File: config.mk
export PLATFORM = ihp-sg13g2
export DESIGN_NAME = reg_fetch_stage
export DESIGN_NICKNAME = d
export VERILOG_FILES = /design/src/rtl/beta_pkg.sv /design/src/rtl/operand_bypass.sv /design/src/rtl/reg_fetch_stage.sv
export SDC_FILE = /design/constraint.sdc
export NUM_CORES = 1
export LEC_CHECK = 0
export ABC_AREA = 1
export BUFFER_PORTS_ARGS = -buffer_cell sg13g2_buf_2
export CAP_MARGIN = 20
export CORE_ASPECT_RATIO = 0.6
export CORE_UTILIZATION = 56
export DETAILED_ROUTE_END_ITERATION = 6
export PLACE_DENSITY = 0.89
export SKIP_CTS_REPAIR_TIMING = 1
export SYNTH_ARGS = -nofsm -noshare
export SYNTH_HDL_FRONTEND = slang
export SYNTH_SLANG_ARGS = --single-unit
File: constraint.sdc
create_clock -name clk -period 2.9 [get_ports clk]
set_input_delay 0.29 -clock clk [delete_from_list [all_inputs] [get_ports clk]]
set_output_delay 0.29 -clock clk [all_outputs]
set_load 0.01 [all_outputs]
File: src/rtl/beta_pkg.sv
// Beta ISA constants and instruction-field helpers shared by the register-fetch stage.
package beta_pkg;

    localparam int unsigned DATA_W = 32;

    localparam logic [5:0] OP_LD  = 6'h18;
    localparam logic [5:0] OP_ST  = 6'h19;
    localparam logic [5:0] OP_JMP = 6'h1B;
    localparam logic [5:0] OP_BEQ = 6'h1C;
    localparam logic [5:0] OP_BNE = 6'h1D;
    localparam logic [5:0] OP_LDR = 6'h1F;

    localparam logic [4:0] REG_ZERO = 5'd31;

    function automatic logic [5:0] inst_op(input logic [31:0] inst);
        return inst[31:26];
    endfunction

    function automatic logic [4:0] inst_rc(input logic [31:0] inst);
        return inst[25:21];
    endfunction

    function automatic logic [4:0] inst_ra(input logic [31:0] inst);
        return inst[20:16];
    endfunction

    function automatic logic [4:0] inst_rb(input logic [31:0] inst);
        return inst[15:11];
    endfunction

    function automatic logic signed [DATA_W-1:0] inst_lit_sext(input logic [31:0] inst);
        return DATA_W'(signed'(inst[15:0]));
    endfunction

    function automatic logic is_op_reg(input logic [5:0] op);
        return op[5:4] == 2'b10;
    endfunction

    function automatic logic is_op_lit(input logic [5:0] op);
        return op[5:4] == 2'b11;
    endfunction

    function automatic logic is_legal(input logic [5:0] op);
        return is_op_reg(op) || is_op_lit(op) || op == OP_LD || op == OP_ST ||
               op == OP_JMP || op == OP_BEQ || op == OP_BNE || op == OP_LDR;
    endfunction

endpackage

File: src/rtl/operand_bypass.sv
// Resolves one source register: ALU > MEM > WB > file, with r31 hardwired to zero.
module operand_bypass
    import beta_pkg::*;
(
    input  logic              used,
    input  logic [4:0]        src,
    input  logic [DATA_W-1:0] file_data,
    input  logic              alu_wen,
    input  logic [4:0]        alu_wa,
    input  logic [DATA_W-1:0] alu_wd,
    input  logic              alu_wd_ok,
    input  logic              mem_wen,
    input  logic [4:0]        mem_wa,
    input  logic [DATA_W-1:0] mem_wd,
    input  logic              mem_wd_ok,
    input  logic              wb_wen,
    input  logic [4:0]        wb_wa,
    input  logic [DATA_W-1:0] wb_wd,
    output logic [DATA_W-1:0] value,
    output logic              hazard
);

    always_comb begin
        value  = '0;
        hazard = 1'b0;
        if (src != REG_ZERO) begin
            if (alu_wen && alu_wa == src) begin
                value  = alu_wd;
                hazard = used && !alu_wd_ok;
            end else if (mem_wen && mem_wa == src) begin
                value  = mem_wd;
                hazard = used && !mem_wd_ok;
            end else if (wb_wen && wb_wa == src) begin
                value  = wb_wd;
            end else begin
                value  = file_data;
            end
        end
    end

endmodule

File: src/rtl/reg_fetch_stage.sv
// Beta register-fetch stage: decode, operand bypass, hazard stall and the RF/ALU register.
module reg_fetch_stage
    import beta_pkg::*;
(
    input  logic        clk,
    input  logic        rst_n,
    input  logic        if_valid,
    input  logic [31:0] if_inst,
    input  logic [31:0] if_pc,
    output logic        rf_stall,
    output logic [5:0]  ra1,
    output logic [5:0]  ra2,
    input  logic [31:0] rd1,
    input  logic [31:0] rd2,
    input  logic        alu_wen,
    input  logic        mem_wen,
    input  logic        wb_wen,
    input  logic [4:0]  alu_wa,
    input  logic [4:0]  mem_wa,
    input  logic [4:0]  wb_wa,
    input  logic [31:0] alu_wd,
    input  logic [31:0] mem_wd,
    input  logic [31:0] wb_wd,
    input  logic        alu_wd_ok,
    input  logic        mem_wd_ok,
    input  logic        ex_hold,
    input  logic        flush,
    output logic        rf_valid,
    output logic [31:0] rf_inst,
    output logic [31:0] rf_pc,
    output logic [31:0] rf_a,
    output logic [31:0] rf_b,
    output logic [31:0] rf_st_data,
    output logic        rf_illop
);

    logic [5:0]  op;
    logic [4:0]  src1, src2;
    logic        st, op_reg, legal;
    logic        use1, use2, haz1, haz2, hazard;
    logic [31:0] val1, val2;

    assign op     = inst_op(if_inst);
    assign st     = (op == OP_ST);
    assign op_reg = is_op_reg(op);
    assign legal  = is_legal(op);
    assign src1   = inst_ra(if_inst);
    assign src2   = st ? inst_rc(if_inst) : inst_rb(if_inst);
    assign ra1    = {1'b0, src1};
    assign ra2    = {1'b0, src2};

    // Only sources the instruction actually reads may raise a hazard.
    assign use1 = if_valid && legal && (op != OP_LDR);
    assign use2 = if_valid && (op_reg || st);

    operand_bypass u_src1 (
        .used(use1), .src(src1), .file_data(rd1),
        .alu_wen(alu_wen), .alu_wa(alu_wa), .alu_wd(alu_wd), .alu_wd_ok(alu_wd_ok),
        .mem_wen(mem_wen), .mem_wa(mem_wa), .mem_wd(mem_wd), .mem_wd_ok(mem_wd_ok),
        .wb_wen(wb_wen), .wb_wa(wb_wa), .wb_wd(wb_wd),
        .value(val1), .hazard(haz1)
    );

    operand_bypass u_src2 (
        .used(use2), .src(src2), .file_data(rd2),
        .alu_wen(alu_wen), .alu_wa(alu_wa), .alu_wd(alu_wd), .alu_wd_ok(alu_wd_ok),
        .mem_wen(mem_wen), .mem_wa(mem_wa), .mem_wd(mem_wd), .mem_wd_ok(mem_wd_ok),
        .wb_wen(wb_wen), .wb_wa(wb_wa), .wb_wd(wb_wd),
        .value(val2), .hazard(haz2)
    );

    assign hazard   = haz1 || haz2;
    assign rf_stall = if_valid && (ex_hold || hazard) && !flush;

    // RF/ALU pipeline register
    always_ff @(posedge clk or negedge rst_n) begin
        if (!rst_n) begin
            rf_valid   <= 1'b0;
            rf_inst    <= '0;
            rf_pc      <= '0;
            rf_a       <= '0;
            rf_b       <= '0;
            rf_st_data <= '0;
            rf_illop   <= 1'b0;
        end else if (!ex_hold) begin
            if (flush || hazard) begin
                rf_valid <= 1'b0;
            end else begin
                rf_valid   <= if_valid;
                rf_inst    <= if_inst;
                rf_pc      <= if_pc;
                rf_a       <= val1;
                rf_b       <= op_reg ? val2 : inst_lit_sext(if_inst);
                rf_st_data <= st ? val2 : '0;
                rf_illop   <= if_valid && !legal;
            end
        end
    end

endmodule

==> impl_metrics.xml, run 1 <==
<?xml version="1.0" encoding="UTF-8"?>
<metrics>
  <group name="setup_path">
    <metric name="worst_r2r_endpoint" unit="">rf_pc[31]</metric>
    <metric name="timing.critical_path.to" unit="">rf_st_data[29]</metric>
    <metric name="cp_data_arrival_time" unit="ns">2.74</metric>
    <metric name="timing.critical_path.from_type" unit="">primary input</metric>
    <metric name="worst_r2r_path_depth" unit="">2</metric>
    <metric name="worst-endpoint-required" unit="ns">3.15</metric>
    <metric name="r2r_slack" unit="ns">2.41</metric>
    <metric name="worst_setup_path_startpoint" unit="">if_inst[31]</metric>
    <metric name="critPathMaxFanout" unit="">8</metric>
    <metric name="setup.worst_path.class" unit="">in -&gt; reg</metric>
    <metric name="endpoint_kind" unit="">register</metric>
    <metric name="crit-reg2reg-launch" unit="">rf_pc[31]</metric>
  </group>
  <group name="die">
    <metric name="tap-cell-count" unit="">0</metric>
    <metric name="floorplan_row_count" unit="">36</metric>
    <metric name="width_of_the_chip" unit="µm">269</metric>
    <metric name="fp.dieArea" unit="µm²">47200</metric>
    <metric name="core_ar" unit="µm²">31800</metric>
    <metric name="initial_core_util" unit="%">57.9</metric>
    <metric name="io-pin-count" unit="">424</metric>
    <metric name="die-height" unit="µm">175</metric>
  </group>
  <group name="outcome">
    <metric name="failed_checks" unit="">fanout limit</metric>
    <metric name="run_status" unit="">finished with violations</metric>
  </group>
  <group name="logic_synthesis">
    <metric name="synth_simple_gate_area_share" unit="%">33.4</metric>
    <metric name="synth.ff_latch_count" unit="">162</metric>
    <metric name="yosysMostFrequentCell" unit="">sg13g2_nand2_1</metric>
    <metric name="cell_types_with_the_highest_counts_after_synthesis" unit="">sg13g2_nand2_1 (303), sg13g2_dfrbpq_1 (162), sg13g2_inv_1 (143), sg13g2_o21ai_1 (132), sg13g2_nor2_1 (123)</metric>
    <metric name="synth.largest_area_cell" unit="">sg13g2_dfrbpq_1</metric>
    <metric name="synth_cell_type_count" unit="">30</metric>
    <metric name="combinational_family_with_the_most_area_after_synthesis" unit="">simple AND/OR/NAND/NOR gates</metric>
    <metric name="syn-instance-count" unit="">1424</metric>
    <metric name="ys_seq_area_share" unit="%">43.1</metric>
    <metric name="ys.flop_type" unit="">sg13g2_dfrbpq_1</metric>
    <metric name="syn_area" unit="µm²">18400</metric>
    <metric name="synth.avg_cell_area" unit="µm²">12.9</metric>
    <metric name="synthTopCellsByArea" unit="">sg13g2_dfrbpq_1 (43%), sg13g2_nand2_1 (12%), sg13g2_o21ai_1 (6.5%)</metric>
    <metric name="yosysWarningCount" unit="">1</metric>
    <metric name="post-synth-top-area-fraction" unit="%">43.1</metric>
    <metric name="synth-xor-area-share" unit="%">0.867</metric>
    <metric name="synth_compound_area_share" unit="%">12.5</metric>
    <metric name="synth.area.mux_share" unit="%">0</metric>
  </group>
  <group name="finish">
    <metric name="drive_gt1_share" unit="%">26.8</metric>
    <metric name="final_cell_count_no_fill" unit="">1968</metric>
    <metric name="area_growth_synth_to_finish" unit="%">30.6</metric>
    <metric name="layout.nets" unit="">2217</metric>
    <metric name="antenna-diode-count" unit="">0</metric>
    <metric name="post-route-util" unit="%">75.6</metric>
  </group>
  <group name="timing">
    <metric name="post-route-min-period" unit="ns">2.49</metric>
    <metric name="maxClockFrequency" unit="MHz">402</metric>
    <metric name="worstMarginPinSlew" unit="ns">0.455</metric>
    <metric name="worst_clock_skew" unit="ns">0</metric>
    <metric name="totalNegativeSetupSlack" unit="ns">0</metric>
    <metric name="max_slew_margin_vs_limit" unit="%">81.8</metric>
    <metric name="final-max-slew-violation-count" unit="">0</metric>
    <metric name="setup_viol_count_final" unit="">0</metric>
    <metric name="drv_fanout" unit="">1</metric>
    <metric name="rsz0062_at_grt" unit="">no</metric>
    <metric name="final.period_utilization" unit="%">85.9</metric>
    <metric name="timing.final.hold_violations" unit="">0</metric>
  </group>
  <group name="detailed_routing">
    <metric name="wirelength_metal2" unit="mm">28.0</metric>
    <metric name="drtIter0Drc" unit="">902</metric>
    <metric name="dr.pass1.iters" unit="">5</metric>
    <metric name="postRouteWirelength" unit="mm">61.4</metric>
    <metric name="dr_wl_metal4" unit="mm">4.10</metric>
    <metric name="vias" unit="">11900</metric>
    <metric name="ant_nets" unit="">0</metric>
    <metric name="route.detailed.drc" unit="">0</metric>
    <metric name="detail_route.vias_per_cell" unit="">6.07</metric>
    <metric name="metal3WireLength" unit="mm">28.7</metric>
    <metric name="drt-wirelength-per-cell" unit="µm">31.2</metric>
  </group>
  <group name="global_route">
    <metric name="groute.layer.metal2.usage" unit="%">37.9</metric>
    <metric name="first_global_vias" unit="">11800</metric>
    <metric name="grt_first_pass_wirelength" unit="mm">88.8</metric>
    <metric name="grtUsageTotal" unit="%">16.5</metric>
    <metric name="grt_use_metal3" unit="%">27.9</metric>
    <metric name="busiest_layer_in_global_routing" unit="">Metal2</metric>
    <metric name="grt_max_degree" unit="">17</metric>
    <metric name="initial_antenna_violation_count" unit="">0</metric>
    <metric name="grt_use_metal4" unit="%">0.792</metric>
    <metric name="globalRoute.totalOverflow" unit="">0</metric>
  </group>
  <group name="job">
    <metric name="timing.max_cap.violations" unit="">0</metric>
  </group>
  <group name="cts">
    <metric name="cts_made_buffers" unit="">49</metric>
    <metric name="cts_root_buf" unit="">sg13g2_buf_8</metric>
    <metric name="cts_max_level" unit="">5</metric>
    <metric name="cts_num_sinks" unit="">162</metric>
    <metric name="clkLatencyLatePin" unit="ns">0.36</metric>
    <metric name="tritoncts" unit="">done</metric>
    <metric name="cts.clk_slew.worst_paths" unit="ns">0.03</metric>
    <metric name="clk_path_buf_depth" unit="">3</metric>
  </group>
  <group name="placement">
    <metric name="portBuffers" unit="">421</metric>
    <metric name="place_inst" unit="">1917</metric>
    <metric name="dpl.hpwl" unit="mm">49.6</metric>
    <metric name="place.gp.congestion" unit="">0.624</metric>
  </group>
  <group name="pwr">
    <metric name="static-leakage-power" unit="nW">665</metric>
    <metric name="irDropWorstVdd" unit="µV">7930</metric>
    <metric name="p_per_area" unit="nW/µm²">284</metric>
  </group>
  <group name="hold_path">
    <metric name="min-delay-path-class" unit="">in -&gt; reg</metric>
  </group>
</metrics>
==> per-stage QoR <==
stage | hold WS [ns] | power, W | worst slack (ns) | cell area, µm²
after detailed placement | 0.280 | 0.00437 | 0.235 | 22500
after global routing | 0.0452 | 0.00701 | 0.267 | 24100
after global placement | 0.276 | 0.00434 | 0.334 | 22500
after CTS | 0.0349 | 0.00680 | 0.573 | 24100
after floorplan | 0.290 | 0.00384 | 1.06 | 18400
final | 0.0877 | 0.00683 | 0.410 | 24100
==> sequential cells by signal, summed over array words and instances (netlist names) <==
| register | count |
|---|---|
| rf_a | 32 |
| rf_b | 32 |
| rf_inst | 32 |
| rf_pc | 32 |
| rf_st_data | 32 |
| rf_illop | 1 |
| rf_valid | 1 |
==> how the worst min path moves through the flow <==
| stage | start | depth (start not counted) | to |
|---|---|---|---|
| after global routing | ex_hold | 3 | rf_valid |
| after CTS | if_pc[4] | 3 | rf_pc[4] |
| after detailed placement | rf_inst[14] | 2 | rf_inst[14] |
| final | ex_hold | 3 | rf_valid |
| after global placement | rf_pc[21] | 2 | rf_pc[21] |
| after floorplan | rf_valid | 2 | rf_valid |
==> critical path, cell delays in order <==
cell and delay [ns]:
sg13g2_buf_2 0.06, sg13g2_inv_2 0.04, sg13g2_nor2b_1 0.13, sg13g2_buf_1 0.20
sg13g2_buf_1 0.13, sg13g2_nand3_1 0.15, sg13g2_nand2_1 0.09, sg13g2_nand2_1 0.06
sg13g2_nand2_1 0.04, sg13g2_nand2_1 0.05, sg13g2_nor2_1 0.35, sg13g2_nand2_2 0.22
sg13g2_buf_1 0.21, sg13g2_buf_1 0.18, sg13g2_nand2b_1 0.07, sg13g2_nand3_1 0.11
sg13g2_nand2_1 0.09, sg13g2_and2_1 0.12, sg13g2_nand2_2 0.07, sg13g2_nand2_1 0.08
==> area by class of cell <==
type                            count  area (µm²)
Multi-Input combinational cell   1010        8620
Sequential cell                   162        7940
Fill cell                        1472        7750
Timing Repair Buffer              596        5170
Clock buffer                       49        1500
Inverter                          147         807
Tie cell                            2        14.5
Clock inverter                      2        10.9
==> cells in the final DEF (no fill, tap or decap) <==
master / Yosys / layout
sg13g2_or2_1: 32 / 32
sg13g2_nor3_2: 1 / 1
sg13g2_nand3_1: 111 / 111
sg13g2_nand2b_1: 38 / 38
sg13g2_buf_1: 50 / 165
sg13g2_and2_1: 17 / 17
sg13g2_dfrbpq_1: 162 / 162
sg13g2_xnor2_1: 6 / 6
sg13g2_nand2b_2: 13 / 13
sg13g2_nor2b_1: 39 / 39
sg13g2_buf_16: 0 / 16
sg13g2_a221oi_1: 4 / 4
sg13g2_nand2_2: 26 / 26
sg13g2_nand2_1: 303 / 303
sg13g2_nor3_1: 35 / 35
sg13g2_nor2_1: 123 / 123
sg13g2_inv_2: 4 / 4
sg13g2_o21ai_1: 132 / 132
sg13g2_xor2_1: 5 / 5
sg13g2_tielo: 1 / 2
sg13g2_nor2b_2: 1 / 1
sg13g2_nor4_1: 2 / 2
sg13g2_nand4_1: 2 / 2
sg13g2_a21oi_1: 116 / 116
sg13g2_buf_2: 33 / 427
sg13g2_buf_8: 9 / 37
sg13g2_nand3b_1: 1 / 1
sg13g2_nor2_2: 2 / 2
sg13g2_and3_1: 1 / 1
sg13g2_inv_1: 143 / 145
==> logic make-up after synthesis <==
family,Yosys count
AND/OR/NAND/NOR,747
AO/OA/AOI/OAI,252
buffers and inverters,251
flip-flops,162
XOR/XNOR,11
other,1
==> report_power, final <==
part	switching (W)	internal, W
Clock	0.000811	0.00164
Combinational	0.000551	0.000416
Sequential	0.000101	0.00332
==> per-layer routing <==
layer	vias to the layer above	share of wire, %
Metal3	665	47
Metal4	42	6.7
Metal2	5504	46
Metal5	-	0.88
Metal1	5728	-
No activity file was read; power rests on OpenSTA's default activity.
==> run 2: changes to the inputs <==
--- a/config.mk
+++ b/config.mk
@@ -8,7 +8,6 @@
 export ABC_AREA = 1
 export BUFFER_PORTS_ARGS = -buffer_cell sg13g2_buf_2
 export CAP_MARGIN = 20
-export CORE_ASPECT_RATIO = 0.6
 export CORE_UTILIZATION = 56
 export DETAILED_ROUTE_END_ITERATION = 6
 export PLACE_DENSITY = 0.89
==> run 2 against run 1 <==
Net effect: the run still ends with fanout limit unresolved; via count shrank 2.7%; global-route usage shrank 0.94 points; setup slack gained 0.13 ns; count of clock-buffer cells in the layout is the same; clock power shrank 2%; critical path depth shrank 1; highest routed layer unchanged.
==> impl_metrics.xml, run 2 (same netlist as run 1, synthesis figures left out) <==
<?xml version="1.0" encoding="UTF-8"?>
<metrics>
  <group name="hold_path">
    <metric name="min-delay-start" unit="">ex_hold</metric>
    <metric name="min-delay-path-class" unit="">in -&gt; reg</metric>
    <metric name="timing.hold.worst_endpoint" unit="">rf_valid</metric>
    <metric name="hold_path_cells" unit="">3</metric>
  </group>
  <group name="placement">
    <metric name="place_inst" unit="">1904</metric>
    <metric name="place.gp.congestion" unit="">0.633</metric>
    <metric name="portBuffers" unit="">421</metric>
    <metric name="dpl-instance-area" unit="µm²">22400</metric>
    <metric name="dpl.hpwl" unit="mm">46.5</metric>
  </group>
  <group name="timing">
    <metric name="holdWs" unit="ns">0.0908</metric>
    <metric name="rsz0062_at_grt" unit="">no</metric>
    <metric name="worst_clock_skew" unit="ns">0</metric>
    <metric name="worstMarginPinSlew" unit="ns">0.489</metric>
    <metric name="maxClockFrequency" unit="MHz">423</metric>
    <metric name="final-max-slew-violation-count" unit="">0</metric>
    <metric name="post-route-min-period" unit="ns">2.36</metric>
    <metric name="max_slew_margin_vs_limit" unit="%">80.5</metric>
    <metric name="setup_viol_count_final" unit="">0</metric>
    <metric name="drv_fanout" unit="">1</metric>
    <metric name="totalNegativeSetupSlack" unit="ns">0</metric>
    <metric name="final.period_utilization" unit="%">81.5</metric>
    <metric name="timing.final.hold_violations" unit="">0</metric>
  </group>
  <group name="finish">
    <metric name="layout.nets" unit="">2204</metric>
    <metric name="final_cell_count_no_fill" unit="">1955</metric>
    <metric name="antenna-diode-count" unit="">0</metric>
    <metric name="area_growth_synth_to_finish" unit="%">29.8</metric>
    <metric name="design_area" unit="µm²">23900</metric>
    <metric name="mostFrequentLayoutCells" unit="">sg13g2_buf_2 (429), sg13g2_nand2_1 (303), sg13g2_dfrbpq_1 (162)</metric>
    <metric name="drive_gt1_share" unit="%">26.9</metric>
    <metric name="layout.cells.most_common" unit="">sg13g2_buf_2</metric>
  </group>
  <group name="die">
    <metric name="die-height" unit="µm">216</metric>
    <metric name="initial_core_util" unit="%">57.3</metric>
    <metric name="floorplan_row_count" unit="">47</metric>
    <metric name="core_ar" unit="µm²">32100</metric>
    <metric name="io-pin-count" unit="">424</metric>
    <metric name="width_of_the_chip" unit="µm">216</metric>
    <metric name="fp.dieArea" unit="µm²">46800</metric>
    <metric name="tap-cell-count" unit="">0</metric>
  </group>
  <group name="cts">
    <metric name="clkLatencyLatePin" unit="ns">0.37</metric>
    <metric name="cts.clk_slew.worst_paths" unit="ns">0.03</metric>
    <metric name="clk_path_buf_depth" unit="">3</metric>
    <metric name="tritoncts" unit="">done</metric>
    <metric name="cts_max_level" unit="">5</metric>
    <metric name="cts_made_buffers" unit="">49</metric>
    <metric name="cts_num_sinks" unit="">162</metric>
    <metric name="cts_root_buf" unit="">sg13g2_buf_8</metric>
  </group>
  <group name="setup_path">
    <metric name="worst_path_largest_cell_delay" unit="ns">0.26</metric>
    <metric name="crit-reg2reg-launch" unit="">rf_a[3]</metric>
    <metric name="worst-endpoint-required" unit="ns">3.14</metric>
    <metric name="cell_with_the_most_instances_on_the_worst_path" unit="">sg13g2_nand2_1</metric>
    <metric name="critPathTopFamily" unit="">simple AND/OR/NAND/NOR gates</metric>
    <metric name="worst_path_max_delay_cell" unit="">sg13g2_nor2_1</metric>
    <metric name="worst_r2r_endpoint" unit="">rf_a[3]</metric>
    <metric name="cp_cell_sequence" unit="">buf_2 -&gt; inv_2 -&gt; nor2b_1 -&gt; buf_1 -&gt; nand3_1 -&gt; nand2_2 -&gt; nand2_1 -&gt; nand2_1 -&gt; nand2_1 -&gt; nor2_1 -&gt; buf_1 -&gt; buf_1 -&gt; buf_1 -&gt; nand3_1 -&gt; nand3_1 -&gt; nand2_1 -&gt; and2_1 -&gt; nand2_2 -&gt; nand2_1</metric>
    <metric name="r2r_slack" unit="ns">2.43</metric>
    <metric name="worstPathBufferInverterCount" unit="">6</metric>
    <metric name="endpoint_kind" unit="">register</metric>
    <metric name="setup.worst_path.class" unit="">in -&gt; reg</metric>
    <metric name="critPathMaxFanout" unit="">7</metric>
    <metric name="worst_r2r_path_depth" unit="">2</metric>
    <metric name="timing.critical_path.from_type" unit="">primary input</metric>
    <metric name="cp_data_arrival_time" unit="ns">2.61</metric>
  </group>
  <group name="detailed_routing">
    <metric name="drtIter0Drc" unit="">846</metric>
    <metric name="dr.pass1.iters" unit="">5</metric>
    <metric name="route.detailed.drc" unit="">0</metric>
    <metric name="drt-wirelength-per-cell" unit="µm">28.8</metric>
    <metric name="postRouteWirelength" unit="mm">56.2</metric>
    <metric name="vias" unit="">11600</metric>
    <metric name="ant_nets" unit="">0</metric>
    <metric name="detail_route.vias_per_cell" unit="">5.94</metric>
  </group>
  <group name="global_route">
    <metric name="first_global_vias" unit="">11500</metric>
    <metric name="globalRoute.totalOverflow" unit="">0</metric>
    <metric name="initial_antenna_violation_count" unit="">0</metric>
    <metric name="grt_max_degree" unit="">17</metric>
    <metric name="grtUsageTotal" unit="%">15.5</metric>
    <metric name="grt_first_pass_wirelength" unit="mm">83.8</metric>
  </group>
  <group name="pwr">
    <metric name="static-leakage-power" unit="nW">687</metric>
    <metric name="irDropWorstVdd" unit="µV">10800</metric>
    <metric name="p_per_area" unit="nW/µm²">282</metric>
    <metric name="post-layout-total-power" unit="W">0.00674</metric>
  </group>
  <group name="outcome">
    <metric name="run_status" unit="">finished with violations</metric>
    <metric name="failed_checks" unit="">fanout limit</metric>
  </group>
  <group name="job">
    <metric name="timing.max_cap.violations" unit="">0</metric>
  </group>
</metrics>
[run 2: routing by layer]
metal / GRT usage (%) / wire length, µm / share of wire (%) / vias to the layer above
Metal3: 24.5 / 25000 / 44 / 582
Metal2: 37.7 / 26700 / 47 / 5328
Metal5: 0 / 52 / 0.092 / -
Metal1: - / - / - / 5703
Metal4: 1.54 / 4470 / 8.0 / 8
[run 2: area by class of cell]
cell class	instances	area, µm²
clock inverter	2	10.9
inverter	147	807
tie	2	14.5
fill	1512	8250
sequential	162	7940
timing repair buffer	583	5010
clock buffer	49	1500
multi-input combinational	1010	8620
[run 2: worst max path at each step]
stage	to	from	slack, ns	cells past startpoint
after floorplan	rf_st_data[11]	if_inst[31]	1.06	20
after global placement	rf_b[14]	if_inst[31]	0.34	20
after detailed placement	rf_st_data[14]	if_inst[31]	0.26	19
after CTS	rf_st_data[19]	if_inst[31]	0.62	19
after global routing	rf_pc[13]	if_inst[30]	0.34	19
final	rf_st_data[19]	if_inst[31]	0.54	19
[run 2: power breakdown]
group | total [W] | internal, W | switching (W)
Combinational | 0.000923 | 0.000410 | 0.000513
Sequential | 0.00342 | 0.00332 | 0.0000966
Clock | 0.00240 | 0.00164 | 0.000764
[run 2: metrics by stage]
stage          setup WS [ns]  utilization (%)
6_report               0.536             74.3
5_1_grt                0.342             74.3
4_1_cts                0.619             74.3
3_5_place_dp           0.261             69.6
3_3_place_gp           0.339             69.6
2_1_floorplan           1.06                -
[run 2: worst reg2reg max path, stage by stage (launching register included)]
cell and delay (ns):
sg13g2_dfrbpq_1 0.21, sg13g2_nand2_1 0.08, sg13g2_o21ai_1 0.05
==> run 3: changes to the inputs <==
--- a/config.mk
+++ b/config.mk
@@ -8,9 +8,9 @@
 export ABC_AREA = 1
 export BUFFER_PORTS_ARGS = -buffer_cell sg13g2_buf_2
 export CAP_MARGIN = 20
-export CORE_UTILIZATION = 56
+export CORE_UTILIZATION = 52
 export DETAILED_ROUTE_END_ITERATION = 6
-export PLACE_DENSITY = 0.89
+export PLACE_DENSITY = 0.83
 export SKIP_CTS_REPAIR_TIMING = 1
 export SYNTH_ARGS = -nofsm -noshare
 export SYNTH_HDL_FRONTEND = slang
==> constraint.sdc (replaced) <==
create_clock -name clk -period 2.45 [get_ports clk]
set_input_delay 0.245 -clock clk [delete_from_list [all_inputs] [get_ports clk]]
set_output_delay 0.245 -clock clk [all_outputs]
set_load 0.01 [all_outputs]
==> run 3 against run 2 <==
Net effect: clock skew did not move; flip-flop and latch count unchanged; count of clock-buffer cells in the layout did not move; critical path type unchanged; critical path depth increased by 1; the run still ends with fanout limit unresolved; sequential power is 18% higher; critical endpoint is now rf_pc[16]; first-iteration DRC count shrank 11%.
==> impl_metrics.xml, run 3 (same netlist as run 1, synthesis figures left out) <==
<?xml version="1.0" encoding="UTF-8"?>
<metrics>
  <group name="outcome">
    <metric name="run_status" unit="">finished with violations</metric>
    <metric name="failed_checks" unit="">fanout limit</metric>
  </group>
  <group name="finish">
    <metric name="layout.cells.most_common" unit="">sg13g2_buf_2</metric>
    <metric name="sequential_cell_area" unit="µm²">7940</metric>
    <metric name="fillCellCount" unit="">1703</metric>
    <metric name="design_area" unit="µm²">24600</metric>
    <metric name="layout.nets" unit="">2252</metric>
    <metric name="mostFrequentLayoutCells" unit="">sg13g2_buf_2 (438), sg13g2_nand2_1 (303), sg13g2_dfrbpq_1 (162)</metric>
    <metric name="antenna-diode-count" unit="">0</metric>
    <metric name="multiInputGateArea" unit="µm²">8620</metric>
    <metric name="area_growth_synth_to_finish" unit="%">33.5</metric>
    <metric name="drive_gt1_share" unit="%">27.0</metric>
    <metric name="post-route-util" unit="%">70.7</metric>
  </group>
  <group name="cts">
    <metric name="clkLatencyLatePin" unit="ns">0.39</metric>
    <metric name="tritoncts" unit="">done</metric>
    <metric name="cts_num_sinks" unit="">162</metric>
    <metric name="cts_max_level" unit="">5</metric>
    <metric name="cts_root_buf" unit="">sg13g2_buf_8</metric>
    <metric name="cts.clk_slew.worst_paths" unit="ns">0.02</metric>
    <metric name="clk_path_buf_depth" unit="">3</metric>
    <metric name="cts_made_buffers" unit="">49</metric>
  </group>
  <group name="placement">
    <metric name="portBuffers" unit="">421</metric>
    <metric name="detailedPlace.worstSlack" unit="ns">0.0629</metric>
    <metric name="dpl-instance-area" unit="µm²">22700</metric>
    <metric name="place.gp.congestion" unit="">0.628</metric>
    <metric name="dpl.hpwl" unit="mm">47.3</metric>
  </group>
  <group name="detailed_routing">
    <metric name="route.detailed.drc" unit="">0</metric>
    <metric name="ant_nets" unit="">0</metric>
    <metric name="vias" unit="">11700</metric>
    <metric name="wirelength_metal2" unit="mm">28.6</metric>
    <metric name="drtIter0Drc" unit="">756</metric>
    <metric name="detail_route.vias_per_cell" unit="">5.84</metric>
    <metric name="dr.pass1.iters" unit="">5</metric>
    <metric name="dr_wl_metal4" unit="mm">3.99</metric>
    <metric name="postRouteWirelength" unit="mm">58.0</metric>
    <metric name="drt-wirelength-per-cell" unit="µm">29.0</metric>
    <metric name="metal3WireLength" unit="mm">25.4</metric>
  </group>
  <group name="job">
    <metric name="timing.max_cap.violations" unit="">0</metric>
  </group>
  <group name="timing">
    <metric name="final.period_utilization" unit="%">87.5</metric>
    <metric name="maxClockFrequency" unit="MHz">467</metric>
    <metric name="setup_viol_count_final" unit="">0</metric>
    <metric name="post-route-min-period" unit="ns">2.14</metric>
    <metric name="max_slew_margin_vs_limit" unit="%">85.9</metric>
    <metric name="totalNegativeSetupSlack" unit="ns">0</metric>
    <metric name="worst_clock_skew" unit="ns">0</metric>
    <metric name="worstMarginPinSlew" unit="ns">0.353</metric>
    <metric name="final-max-slew-violation-count" unit="">0</metric>
    <metric name="layout_setup_ws" unit="ns">0.307</metric>
    <metric name="rsz0062_at_grt" unit="">no</metric>
    <metric name="drv_fanout" unit="">1</metric>
    <metric name="timing.final.hold_violations" unit="">0</metric>
  </group>
  <group name="setup_path">
    <metric name="cp_data_arrival_time" unit="ns">2.40</metric>
    <metric name="setup.worst_path.class" unit="">in -&gt; reg</metric>
    <metric name="endpoint_kind" unit="">register</metric>
    <metric name="timing.critical_path.from_type" unit="">primary input</metric>
    <metric name="worst-endpoint-required" unit="ns">2.71</metric>
    <metric name="critPathMaxFanout" unit="">8</metric>
  </group>
  <group name="hold_path">
    <metric name="min-delay-path-class" unit="">in -&gt; reg</metric>
  </group>
  <group name="die">
    <metric name="tap-cell-count" unit="">0</metric>
    <metric name="fp.dieArea" unit="µm²">49800</metric>
    <metric name="initial_core_util" unit="%">53.0</metric>
    <metric name="core_ar" unit="µm²">34800</metric>
    <metric name="io-pin-count" unit="">424</metric>
    <metric name="width_of_the_chip" unit="µm">223</metric>
    <metric name="die-height" unit="µm">223</metric>
    <metric name="floorplan_row_count" unit="">49</metric>
  </group>
  <group name="global_route">
    <metric name="globalRoute.totalOverflow" unit="">0</metric>
    <metric name="initial_antenna_violation_count" unit="">0</metric>
    <metric name="first_global_vias" unit="">11200</metric>
    <metric name="grtUsageTotal" unit="%">14.7</metric>
    <metric name="grt_max_degree" unit="">17</metric>
    <metric name="grt_first_pass_wirelength" unit="mm">83.4</metric>
  </group>
  <group name="pwr">
    <metric name="irDropWorstVdd" unit="µV">13900</metric>
    <metric name="p_per_area" unit="nW/µm²">326</metric>
    <metric name="static-leakage-power" unit="nW">814</metric>
  </group>
</metrics>
[run 3: changes by cell type in the layout (fill, tap and decap cells not counted), sizes merged]
cell | previous run | this run
dlygate4sd3 | 0 | 25
buf | 632 | 655
[run 3: stage by stage]
stage	std cells	power, W	hold WS (ns)
after floorplan	1425	0.00454	0.290
after global routing	2003	0.00828	0.00818
final	2003	0.00802	0.0478
after CTS	1978	0.00799	0.0203
after global placement	1926	0.00512	0.277
after detailed placement	1927	0.00516	0.281
[run 3: path summary, 6_finish.rpt]
check                             from         to  slack (ns)  depth (start not counted)
max                        if_inst[30]  rf_pc[16]        0.31                         20
min                            ex_hold   rf_valid        0.05                          3
max reg2reg                  rf_pc[20]  rf_pc[20]        1.96                          2
min reg2reg                    rf_a[6]    rf_a[6]        0.28                          2
max in group asynchronous        rst_n    rf_a[9]        1.60                          4
min in group asynchronous        rst_n   rf_a[22]        0.13                          1
[run 3: routing by layer]
layer   GRT usage, %  part of all wire, %  vias to the layer above
Metal5             0                 0.13                        -
Metal3          23.0                   44                      505
Metal1             -                    -                     5807
Metal2          36.3                   49                     5382
Metal4         0.846                  6.9                        8
[run 3: cell type report]
type / instances / area share [%]
inverters: 147 / 3.28
clock buffers: 49 / 6.12
flip-flops and latches: 162 / 32.3
clock inverters: 2 / 0.0443
repair buffers: 631 / 23.1
multi-input cells: 1010 / 35.1
tie cells: 2 / 0.0591
[run 3: where the power goes]
| group | internal, W | total, W | switching (W) |
|---|---|---|---|
| Sequential | 0.00393 | 0.00404 | 0.000110 |
| Clock | 0.00194 | 0.00284 | 0.000904 |
| Combinational | 0.000517 | 0.00114 | 0.000623 |
[run 3: worst max-delay path: stages]
cell            delay [ns]
sg13g2_buf_2          0.07
sg13g2_nand2_1        0.09
sg13g2_nor2b_1        0.10
sg13g2_nand2_1        0.18
sg13g2_buf_1          0.18
sg13g2_nand2_1        0.09
sg13g2_nand2_1        0.08
sg13g2_nand2_1        0.05
sg13g2_nand3_1        0.08
sg13g2_nor2b_1        0.13
sg13g2_nand3_1        0.13
sg13g2_nand2_1        0.07
sg13g2_nand2_2        0.06
sg13g2_nand3_1        0.07
sg13g2_buf_2          0.14
sg13g2_buf_2          0.15
sg13g2_buf_2          0.12
sg13g2_buf_1          0.17
sg13g2_buf_1          0.12
sg13g2_o21ai_1        0.06
